<file path="config.mk">
export PLATFORM = ihp-sg13g2
export DESIGN_NAME = pop_sequencer
export DESIGN_NICKNAME = d
export VERILOG_FILES = /design/src/rtl/pop_sequencer.sv
export SDC_FILE = /design/constraint.sdc
export NUM_CORES = 1
export LEC_CHECK = 0
export CORE_AREA = 20 20 220 223
export DETAILED_ROUTE_END_ITERATION = 7
export DIE_AREA = 0 0 240 243
export DONT_BUFFER_PORTS = 1
export GPL_ROUTABILITY_DRIVEN = 0
export PLACE_DENSITY = 0.83
export SKIP_LAST_GASP = 1
export SYNTH_ARGS = -nofsm -noshare
export SYNTH_HDL_FRONTEND = slang
export SYNTH_SLANG_ARGS = --single-unit
</file>
<file path="constraint.sdc">
create_clock -name clk -period 2.9 [get_ports clk]
set_clock_uncertainty 0.1 [all_clocks]
set_input_delay 0.145 -clock clk [delete_from_list [all_inputs] [get_ports clk]]
set_output_delay 0.145 -clock clk [all_outputs]
set_load 0.01 [all_outputs]
</file>
<file path="src/rtl/pop_sequencer.sv">
// pop_sequencer: runtime-programmable multi-channel pulse sequencer with start/abort, finite or continuous repeat and status outputs.
//   clk, reset       system clock, synchronous active-high reset
//   start, abort     run control (start honoured only when idle, abort wins)
//   period           cycle length in ticks (>= 2)
//   t_on, t_off      per-channel rising/falling edge times, WIDTH bits each
//   repeats          cycles per run, 0 = continuous
//   ch_out           registered channel outputs
//   busy             high while running
//   cycle_start      high on every running tick with count == 0
//   done             one-tick pulse after a finite run completes
//   err              one-tick pulse when a start is rejected for period < 2
//   cycles           completed-cycle count of the current or last run
module pop_sequencer #(
    parameter int WIDTH = 16,
    parameter int NCH   = 4,
    parameter int REP_W = 8
) (
    input  logic                 clk,
    input  logic                 reset,
    input  logic                 start,
    input  logic                 abort,
    input  logic [WIDTH-1:0]     period,
    input  logic [NCH*WIDTH-1:0] t_on,
    input  logic [NCH*WIDTH-1:0] t_off,
    input  logic [REP_W-1:0]     repeats,
    output logic [NCH-1:0]       ch_out,
    output logic                 busy,
    output logic                 cycle_start,
    output logic                 done,
    output logic                 err,
    output logic [REP_W-1:0]     cycles
);
    typedef enum logic {IDLE, RUN} state_t;
    state_t state, state_n;
    logic [WIDTH-1:0] count, sh_per, cnt_n;
    logic [NCH*WIDTH-1:0] sh_on, sh_off, on_src, off_src;
    logic [REP_W-1:0] sh_rep;
    logic [REP_W:0] cyc_inc;
    logic [NCH-1:0] ch_n;
    logic go, rej, wrap, last, stop;
    assign cyc_inc = {1'b0, cycles} + 1'b1;
    assign go   = state == IDLE && start && !abort && period >= WIDTH'(2);
    assign rej  = state == IDLE && start && !abort && period < WIDTH'(2);
    // sh_per >= 2 whenever running, so the decrement cannot underflow
    assign wrap = state == RUN && !abort && count == sh_per - WIDTH'(1);
    assign last = wrap && sh_rep != '0 && cyc_inc == {1'b0, sh_rep};
    assign stop = state == RUN && (abort || (wrap && (last || period < WIDTH'(2))));
    // On a load the new edge times apply to count 0 of the coming cycle
    assign on_src  = (go || wrap) ? t_on  : sh_on;
    assign off_src = (go || wrap) ? t_off : sh_off;
    assign cnt_n   = (go || wrap) ? '0 : count + WIDTH'(1);
    for (genvar i = 0; i < NCH; i++) begin : g_ch
        assign ch_n[i] = cnt_n >= on_src[i*WIDTH +: WIDTH] && cnt_n < off_src[i*WIDTH +: WIDTH];
    end
    always_ff @(posedge clk) begin
        if (reset) state <= IDLE;
        else state <= state_n;
    end
    always_comb begin
        state_n = state;
        if (go) state_n = RUN;
        else if (stop) state_n = IDLE;
    end
    always_comb begin
        busy        = state == RUN;
        cycle_start = state == RUN && count == '0;
    end
    always_ff @(posedge clk) begin
        if (reset) begin
            count  <= '0;
            sh_per <= '0;
            sh_on  <= '0;
            sh_off <= '0;
            sh_rep <= '0;
            cycles <= '0;
            ch_out <= '0;
            done   <= 1'b0;
            err    <= 1'b0;
        end else begin
            count  <= state_n == RUN ? cnt_n : '0;
            ch_out <= state_n == RUN ? ch_n : '0;
            done   <= last;
            err    <= rej;
            if (go || wrap) begin
                sh_per <= period;
                sh_on  <= t_on;
                sh_off <= t_off;
            end
            if (go) begin
                sh_rep <= repeats;
                cycles <= '0;
            end else if (wrap && !cyc_inc[REP_W]) begin
                cycles <= cyc_inc[REP_W-1:0];
            end
        end
    end
endmodule

</file>
==> results of run 1 <==
-- cell families (layout without fill, tap and decap cells) --
group / Yosys count / in the layout / synth area share, %
AND/OR/NAND/NOR: 774 / 774 / 29.9
AO/OA/AOI/OAI: 381 / 381 / 17.2
flip-flops: 183 / 183 / 41.4
XOR/XNOR: 74 / 74 / 4.96
buffers and inverters: 172 / 420 / 6.03
other: 1 / 183 / 0.0335
multiplexers: 6 / 6 / 0.503
-- flip-flops by register name (all words and copies together), names as in the netlist, 4 cells and up --
| name | count |
|---|---|
| sh_off | 64 |
| sh_on | 64 |
| count | 16 |
| sh_per | 16 |
| cycles | 8 |
| sh_rep | 8 |
| ch_out | 4 |
-- layout make-up --
cell class              instances  area, sq um  area share (%)
clock inverters                 9         49.0           0.177
clock buffers                  49         1500            5.44
flip-flops and latches        183         8960            32.4
inverters                      51          281            1.02
tie cells                     183         1330            4.81
multi-input cells            1235        11400            41.1
repair buffers                311         4140            15.0
-- repair_timing --
item / 4_1_cts / 5_1_grt
endpoints found under the setup margin: 0 / 78
hold buffers: 166 / 17
hold endpoints to repair: 166 / 122
setup buffers: 0 / 4
-- cell usage after synthesis, types with 5 or more instances --
cell type and n:
a21o_1 24, a21oi_1 225, a221oi_1 27, a22oi_1 17, and2_1 22, and3_1 8, buf_1 75, buf_2 38
buf_4 6, dfrbpq_1 183, inv_1 49, mux2_1 6, nand2_1 370, nand2b_1 30, nand3_1 40, nand4_1 30
nor2_1 108, nor2b_1 10, nor3_1 36, nor4_1 57, o21ai_1 87, or2_1 38, or3_1 8, or4_1 5
xnor2_1 52, xor2_1 22
-- per-stage QoR --
step	instances	hold WS, ns	power [mW]	cell area (sq um)	worst slack (ns)
2_1_floorplan	1773	0.151	3.94	23000	0.692
3_3_place_gp	1776	0.153	4.01	23000	0.272
3_5_place_dp	1776	0.155	4.03	23000	0.129
4_1_cts	2000	-0.235	6.66	27200	0.0608
5_1_grt	2021	-0.222	6.89	27600	0.00180
6_report	2021	-0.249	6.71	27600	0.103
-- worst max-delay path: stages (launching register included) --
cell and delay, ns:
dfrbpq_1 0.23, nor4_2 0.25, nand4_1 0.29, or4_1 0.32
xnor2_1 0.15, nor4_2 0.32, a21o_1 0.35, buf_8 0.16
buf_2 0.10, nand4_1 0.12, o21ai_1 0.07, o21ai_1 0.07
a221oi_1 0.16
-- routing by layer --
metal	track usage, %	wire length [um]	vias up
Metal5	0	100	-
Metal4	0.965	4750	16
Metal3	18.5	24000	713
Metal2	32.1	28500	6069
Metal1	-	-	6244
-- worst max path at each step --
stage	to	depth (start not counted)
6_report	ch_out[1]	12
3_5_place_dp	sh_off[5]	12
2_1_floorplan	ch_out[1]	14
4_1_cts	sh_off[5]	12
5_1_grt	sh_off[1]	12
3_3_place_gp	sh_off[2]	12
-- power groups by stage --
stage / Clock (mW) / Sequential (mW) / Combinational (mW)
after floorplan: 0 / 3.60 / 0.334
after global placement: 0 / 3.63 / 0.372
after detailed placement: 0 / 3.64 / 0.389
after CTS: 2.51 / 3.61 / 0.542
after global routing: 2.62 / 3.62 / 0.655
final: 2.50 / 3.61 / 0.602
==> impl_results.md, run 1 <==
- Sw frac: 18.3%
- Mapped Area: 21,600 sq um
- Inserted Diodes: 0
- Reg2reg end: ch_out[1]
- Yosys top cell area share: 41.4%
- Max Cap Viol: 0
- Most common library cell in the layout ignoring fill and taps: nand2_1
- Initial antenna violation count: 1
- WL/cell: 28.3 um
- Combinational power share: 9.0%
- TritonCTS clock tree: done
- Clock transition at the registers of the reported paths: 0.03 ns
- WHS Endpoint: sh_off[30]
- Vias post-DR: 13.0k
- Hold slack final: -0.249 ns
- Highest net fanout along the worst path: 8
- Failing checks: hold timing, fanout limit
- Register area share after synthesis: 41.4%
- # fillers: 1,776
- WP data required: 3.04 ns
- Tap cell count: 0
- Slew Viols, Final: 0
- NumNets Final: 2,170
- Post-DP HPWL: 40,700 um
- Port bufs: 0
- Worst Setup SP: sh_per[1]
- Synth unique cells: 34
- Drt total wl: 57,300 um
- Via density per instance: 6.45
- Final setup viols: 0
- Die W: 240 um
- Hold Crit Class: in -> reg
- RSZ-0062 raised after global routing: yes
- Prevailing post-synth register cell: dfrbpq_1
- Setup TNS: 0 ns
- Clk sinks: 183
- Die Ht: 243 um
- Vias in the first global route: 12.3k
- Num ports: 172
- DRT Pass-1 Iters: 5
- CTS Buf Count: 49
- GRT Resource Usage Total: 12.5%
- First-pass GRT wire length: 85,600 um
- Critical path class: reg -> reg
- Hold Crit Depth: 1
- Largest area contributor in the netlist: dfrbpq_1
- Peak supply drop: 15,000 uV
- Crit end category: flop
- Syn_area_per_cell: 13.6 sq um
- Setup crit start kind: flop
- Final Critical Period: 2.80 ns
- H-tree Lvls: 5
- Commonest non-fill, non-tap cells in the layout: nand2_1, a21oi_1, dfrbpq_1, tiehi, dlygate4sd3_1
- CTS Buffer Depth: 3
- Worst EP arrival: 2.94 ns
- Clock root buffer: buf_8
- Peak Freq: 0.358 GHz
- Grt ovf: 0
- Share of layout cells above drive strength 1: 4.26%
- CORE AREA: 39,200 sq um
- Yosys reg bits: 183
- Final-report hold violation count: 24
- PostCTS Resize Cnt: 0
- YS warnings: 1
- DRC: 0
- Worst r2r src: sh_per[1]
- Post-route ant nets: 0
- Ranking of synthesized cells by area: dfrbpq_1, nand2_1, a21oi_1
- Outcome: finished, violations left
- Static Leak: 923 nW
- Net Switching: 1.23 mW
- Pin count of the biggest net entering global routing: 157
- Syn Inst Count: 1,591
- R2R setup slack: 0.10 ns
- Row cnt: 52
- Power density over the cells: 243 nW/um^2
- Pins over their fanout limit: 4
- Clock share of power: 37.3%
- Total Die Area: 58,300 sq um
- Internal: 5.48 mW
- Hold Crit Start: reset
- Final Cycle Share: 96.5%
- Util after Layout: 70.4%
- Worst-Margin Slew: 0.482 ns
- Initial Util: 55.2%
- Worst-Skew Late Latency: 0.39 ns
- P&R area growth vs syn: 27.7%
- Slew headroom: 80.8%
- Cell count of the worst reg-to-reg path: 12
- DRT iter0 DRCs: 990
- Seq pwr share: 53.8%
(Power assumes the default switching activity.)
==> inputs of run 2 (changes only) <==
Settings changed: PLACE_DENSITY 0.83 to 0.86.
Clock period 2.9 ns to 2.5 ns, I/O delays scaled along.
==> run 2 against run 1 <==
- the flow finishes with violations (fanout limit)
- clock power is 17% higher
- sequential power grew 16%
- first-iteration DRC count is 36% higher
- largest power group unchanged
- highest routed layer unchanged
==> impl_results.md, run 2 (synthesis gave the netlist of run 1 again) <==
- Outcome: finished, violations left (unchanged)
- Failing checks: fanout limit (was hold timing, fanout limit)
- Hold Crit Depth: 4 (was 1)
- Non-filler cells, final: 2,066 (was 2,021)
- CORE AREA: 39,200 sq um (unchanged)
- Peak supply drop: 6960 uV (was 15,000 uV)
- Peak Freq: 0.414 GHz (was 0.358 GHz)
- # fillers: 1,736 (was 1,776)
- Reg area: 8960 sq um (unchanged)
- Crit end category: flop (unchanged)
- Highest net fanout along the worst path: 8 (unchanged)
- CTS Buf Count: 49 (unchanged)
- Final Cycle Share: 96.5% (about the same)
- Worst Setup SP: sh_per[0] (was sh_per[1])
- Multi-input gate area: 11,400 sq um (about the same)
- Tap cell count: 0 (unchanged)
- Pins over their fanout limit: 1 (was 4)
- Vias post-DR: 13.3k (was 13.0k)
- Worst r2r src: sh_per[0] (was sh_per[1])
- NumNets Final: 2,215 (was 2,170)
- Cells after DPL: 1,797 (was 1,776)
- Most common library cell in the layout ignoring fill and taps: nand2_1 (unchanged)
- Final setup viols: 0 (unchanged)
- WL/cell: 28.7 um (was 28.3 um)
- RSZ-0062 raised after global routing: yes (unchanged)
- Hold Crit Start: t_off[31] (was reset)
- Row cnt: 52 (unchanged)
- Critical path class: reg -> reg (unchanged)
- Total Die Area: 58,300 sq um (unchanged)
- Final Cell Area: 27,800 sq um (was 27,600 sq um)
- P&R area growth vs syn: 28.4% (was 27.7%)
- DRT Pass-1 Iters: 5 (unchanged)
- Initial Util: 55.2% (unchanged)
- Worst-Skew Late Latency: 0.38 ns (was 0.39 ns)
- Worst-Margin Slew: 0.453 ns (was 0.482 ns)
- CTS Buffer Depth: 3 (unchanged)
- Initial antenna violation count: 0 (was 1)
- DRT iter0 DRCs: 1,347 (was 990)
- Commonest non-fill, non-tap cells in the layout: nand2_1, a21oi_1, dfrbpq_1, tiehi, dlygate4sd3_1 (unchanged)
- Grt ovf: 0 (unchanged)
- DRC: 0 (unchanged)
- First-pass GRT wire length: 87,400 um (was 85,600 um)
- Share of layout cells above drive strength 1: 4.11% (was 4.26%)
- Placed Area: 23,100 sq um (was 23,000 sq um)
- TritonCTS clock tree: done (unchanged)
- Largest registers ranked by flip-flop count: sh_off: 64 flops, sh_on: 64 flops (unchanged)
- Power density over the cells: 281 nW/um^2 (was 243 nW/um^2)
- Worst EP arrival: 2.57 ns (was 2.94 ns)
- Die W: 240 um (unchanged)
- WP data required: 2.66 ns (was 3.04 ns)
- Static Leak: 923 nW (about the same)
- Final Critical Period: 2.41 ns (was 2.80 ns)
- H-tree Lvls: 5 (unchanged)
- Clock transition at the registers of the reported paths: 0.03 ns (about the same)
- Drt total wl: 59,200 um (was 57,300 um)
- Final-report hold violation count: 0 (was 24)
- Post-route ant nets: 0 (unchanged)
- Vias in the first global route: 12.3k (about the same)
- Post-DP HPWL: 41,300 um (was 40,700 um)
- Via density per instance: 6.46 (was 6.45)
- Setup crit start kind: flop (unchanged)
- Slew headroom: 81.9% (was 80.8%)
- Clock root buffer: buf_8 (unchanged)
- Cell count of the worst reg-to-reg path: 12 (unchanged)
- Clk sinks: 183 (unchanged)
- Port bufs: 0 (unchanged)
- Inserted Diodes: 0 (unchanged)
- Die Ht: 243 um (unchanged)
- Num ports: 172 (unchanged)
- Pin count of the biggest net entering global routing: 144 (was 157)
- GRT Resource Usage Total: 12.8% (was 12.5%)
- Max Cap Viol: 0 (unchanged)
- Hold Crit Class: in -> reg (unchanged)
- Slew Viols, Final: 0 (unchanged)
[run 2: critical path, cell delays in order, from the launching register on]
cell	delay [ns]
dfrbpq_1	0.22
nor4_2	0.19
nand4_1	0.16
or4_1	0.27
or3_1	0.18
a221oi_1	0.18
buf_2	0.14
a21oi_2	0.09
buf_4	0.15
buf_2	0.13
nand2_1	0.05
a21oi_1	0.05
dlygate4sd3_1	0.39
[run 2: final timing paths]
| path | end | slack, ns |
|---|---|---|
| worst max-delay path | sh_per[5] | 0.09 |
| worst min-delay path | ch_out[1] | 0.05 |
| worst max register to register | sh_per[5] | 0.09 |
| worst min register to register | sh_on[17] | 0.20 |
[run 2: cell type report]
| type | instances | share of cell area, % |
|---|---|---|
| tie | 183 | 4.78 |
| sequential | 183 | 32.2 |
| inverter | 51 | 1.01 |
| multi-input combinational | 1235 | 40.9 |
| clock inverter | 9 | 0.176 |
| timing repair buffer | 356 | 15.4 |
| clock buffer | 49 | 5.41 |
[run 2: report_power, final]
| part | total, mW | switching, mW | internal [mW] |
|---|---|---|---|
| sequential | 4.19 | 0.0828 | 4.10 |
| clock | 2.93 | 1.01 | 1.91 |
| combinational | 0.702 | 0.365 | 0.337 |
[run 2: timing repair]
| item | CTS | global route |
|---|---|---|
| gates resized for setup | 0 | 5 |
| setup endpoints to repair | 0 | 103 |
| setup buffers | 0 | 17 |
| hold endpoints to repair | 160 | 1 |
| hold buffers | 167 | 3 |
[run 2: routing by layer]
layer   routed length, um  GRT usage [%]  up-vias
Metal2              28500           33.2     6155
Metal4               6050           1.28        8
Metal1                  -              -     6358
Metal3              24700           18.7      819
Metal5                 23              0        -
[run 2: per-stage QoR]
step           hold WS (ns)  power, mW  TNS [ns]  utilization, %  setup WS [ns]
2_1_floorplan         0.131       4.57         0               -          0.292
3_3_place_gp          0.133       4.65         0            58.9          0.183
3_5_place_dp          0.138       4.67         0            58.9         0.0928
4_1_cts             0.00206       7.76         0            69.8        0.00488
5_1_grt              0.0243       8.02    -0.133            70.8        -0.0419
6_report             0.0493       7.81         0            70.8         0.0864
==> inputs of run 3 (changes only) <==
Settings changed: CELL_PAD_IN_SITES_DETAIL_PLACEMENT set to 0, CELL_PAD_IN_SITES_GLOBAL_PLACEMENT set to 1, CORE_AREA 20 20 220 223 to 20 20 241 244, DIE_AREA 0 0 240 243 to 0 0 261 264, HOLD_SLACK_MARGIN set to 0.02, PLACE_DENSITY 0.86 to unset, PLACE_DENSITY_LB_ADDON set to 0.1.
==> run 3 against run 2 <==
- worst hold slack improved by 0.016 ns
- sequential cell count unchanged
- utilization decreased by 13 points
- sequential power about the same
- critical path type unchanged
- cell count decreased by 0.73%
- highest routed layer is now Metal4
- via count decreased by 7.7%
- largest cell class unchanged
- die area increased by 18%
- fmax increased by 1.6%
- register-to-register slack improved by 0.04 ns
- power decreased by 0.45%
- the run still ends with fanout limit unresolved
- sequential share of layout area decreased by 0.088 points
==> impl_results.md, run 3 (synthesis gave the netlist of run 1 again) <==
- Outcome: finished, violations left (unchanged)
- Failing checks: fanout limit (unchanged)
- Die Ht: 264 um (was 243 um)
- WP data required: 2.66 ns (about the same)
- Final-report hold violation count: 0 (unchanged)
- CORE AREA: 48,400 sq um (was 39,200 sq um)
- DRC: 0 (unchanged)
- DRT Pass-1 Iters: 5 (unchanged)
- Commonest non-fill, non-tap cells in the layout: nand2_1, a21oi_1, tiehi (was nand2_1, a21oi_1, dfrbpq_1, tiehi, dlygate4sd3_1)
- Worst-Skew Late Latency: 0.38 ns (about the same)
- Setup crit start kind: flop (unchanged)
- Most common library cell in the layout ignoring fill and taps: nand2_1 (unchanged)
- Hold Crit Class: in -> reg (unchanged)
- Final Cycle Share: 95.0% (was 96.5%)
- Clk sinks: 183 (unchanged)
- Peak Freq: 0.421 GHz (was 0.414 GHz)
- Peak supply drop: 7480 uV (was 6960 uV)
- Util after Layout: 57.6% (was 70.8%)
- PnR worst setup slack: 0.124 ns (was 0.0864 ns)
- Crit end category: flop (unchanged)
- Worst-Margin Slew: 0.538 ns (was 0.453 ns)
- Static Leak: 1440 nW (was 923 nW)
- Share of layout cells above drive strength 1: 5.02% (was 4.11%)
- CTS Buf Count: 49 (unchanged)
- Row cnt: 58 (was 52)
- Clock root buffer: buf_8 (unchanged)
- Num ports: 172 (unchanged)
- Port bufs: 0 (unchanged)
- Initial antenna violation count: 0 (unchanged)
- DRT iter0 DRCs: 778 (was 1,347)
- Tap cell count: 0 (unchanged)
- Post-DP HPWL: 43,600 um (was 41,300 um)
- Drt total wl: 57,700 um (was 59,200 um)
- Multi-input gate area: 11,400 sq um (about the same)
- Vias in the first global route: 12.3k (about the same)
- Pin count of the biggest net entering global routing: 157 (was 144)
- Critical path class: reg -> reg (unchanged)
- RSZ-0062 raised after global routing: yes (unchanged)
- Cells after DPL: 1,804 (was 1,797)
- Initial Util: 44.7% (was 55.2%)
- Die W: 261 um (was 240 um)
- CTS Buffer Depth: 3 (unchanged)
- Final Critical Period: 2.38 ns (was 2.41 ns)
- Slew Viols, Final: 0 (unchanged)
- Final setup viols: 0 (unchanged)
- Inserted Diodes: 0 (unchanged)
- Via density per instance: 6.00 (was 6.46)
- P&R area growth vs syn: 28.8% (was 28.4%)
- # fillers: 2,700 (was 1,736)
- Grt ovf: 0 (unchanged)
- Total power: 7.78 mW (was 7.81 mW)
- Power density over the cells: 279 nW/um^2 (was 281 nW/um^2)
- Hold slack final: 0.0651 ns (was 0.0493 ns)
- Largest registers ranked by flip-flop count: sh_off: 64 flops, sh_on: 64 flops (unchanged)
- Post-route ant nets: 0 (unchanged)
- Max Cap Viol: 0 (unchanged)
- Clock transition at the registers of the reported paths: 0.03 ns (about the same)
- Reg area: 8970 sq um (was 8960 sq um)
- WL/cell: 28.1 um (was 28.7 um)
- H-tree Lvls: 5 (unchanged)
- Highest net fanout along the worst path: 8 (unchanged)
- NumNets Final: 2,200 (was 2,215)
- GRT Resource Usage Total: 10.9% (was 12.8%)
- Total Die Area: 68,900 sq um (was 58,300 sq um)
- Vias post-DR: 12.3k (was 13.3k)
- Pins over their fanout limit: 2 (was 1)
- TritonCTS clock tree: done (unchanged)
- Slew headroom: 78.6% (was 81.9%)
- First-pass GRT wire length: 87,000 um (was 87,400 um)
- Setup WS pre-CTS: 0.0612 ns (was 0.0928 ns)
- Worst EP arrival: 2.54 ns (was 2.57 ns)
- Non-filler cells, final: 2,051 (was 2,066)
==> run 3: cell types whose count changed in the layout (fill, tap and decap cells not counted), sizes merged <==
cell,change
buf,-24
dlygate4sd3,+9
==> run 3: worst paths after layout <==
check | slack [ns] | from | to | cells after the start
min | 0.07 | t_off[31] | ch_out[1] | 4
max reg2reg | 0.12 | sh_per[2] | sh_on[7] | 13
max | 0.12 | sh_per[2] | sh_on[7] | 13
min reg2reg | 0.20 | sh_on[49] | sh_on[49] | 2
==> run 3: per-stage QoR <==
stage	instance area, sq um	TNS [ns]
3_5_place_dp	23200	0
4_1_cts	27700	0
5_1_grt	27900	-0.0562
2_1_floorplan	23000	0
6_report	27900	0
3_3_place_gp	23200	0
==> run 3: critical path: stages (launching register included) <==
cell	delay, ns
dfrbpq_2	0.20
nor4_2	0.15
buf_2	0.11
and3_2	0.18
nand4_1	0.13
and3_1	0.13
a221oi_1	0.24
a21o_1	0.20
buf_8	0.10
buf_8	0.08
buf_4	0.10
nand2_1	0.06
a21oi_1	0.08
dlygate4sd3_1	0.37
==> run 3: timing repair <==
item	CTS	global route
setup buffers	0	9
endpoints found under the setup margin	0	41
hold buffers	181	2
gates resized for setup	0	18
endpoints found under the hold margin	167	133
==> run 3: final cells by class <==
type / count / area share (%)
clock buffers: 49 / 5.39
clock inverters: 9 / 0.176
inverters: 51 / 1.02
multi-input cells: 1235 / 40.8
flip-flops and latches: 183 / 32.2
tie cells: 183 / 4.76
repair buffers: 341 / 15.7
==> run 3: layer usage <==
| layer | global-route usage [%] | routed length (um) | vias to the layer above |
|---|---|---|---|
| Metal1 | - | - | 6313 |
| Metal2 | 27.5 | 30200 | 5668 |
| Metal3 | 17.1 | 25200 | 334 |
| Metal4 | 0.203 | 2290 | 0 |
| Metal5 | 0 | 0 | - |
==> run 3: where the power goes <==
| group | internal [mW] | switching [mW] |
|---|---|---|
| Combinational | 0.347 | 0.344 |
| Clock | 1.91 | 0.992 |
| Sequential | 4.10 | 0.0798 |
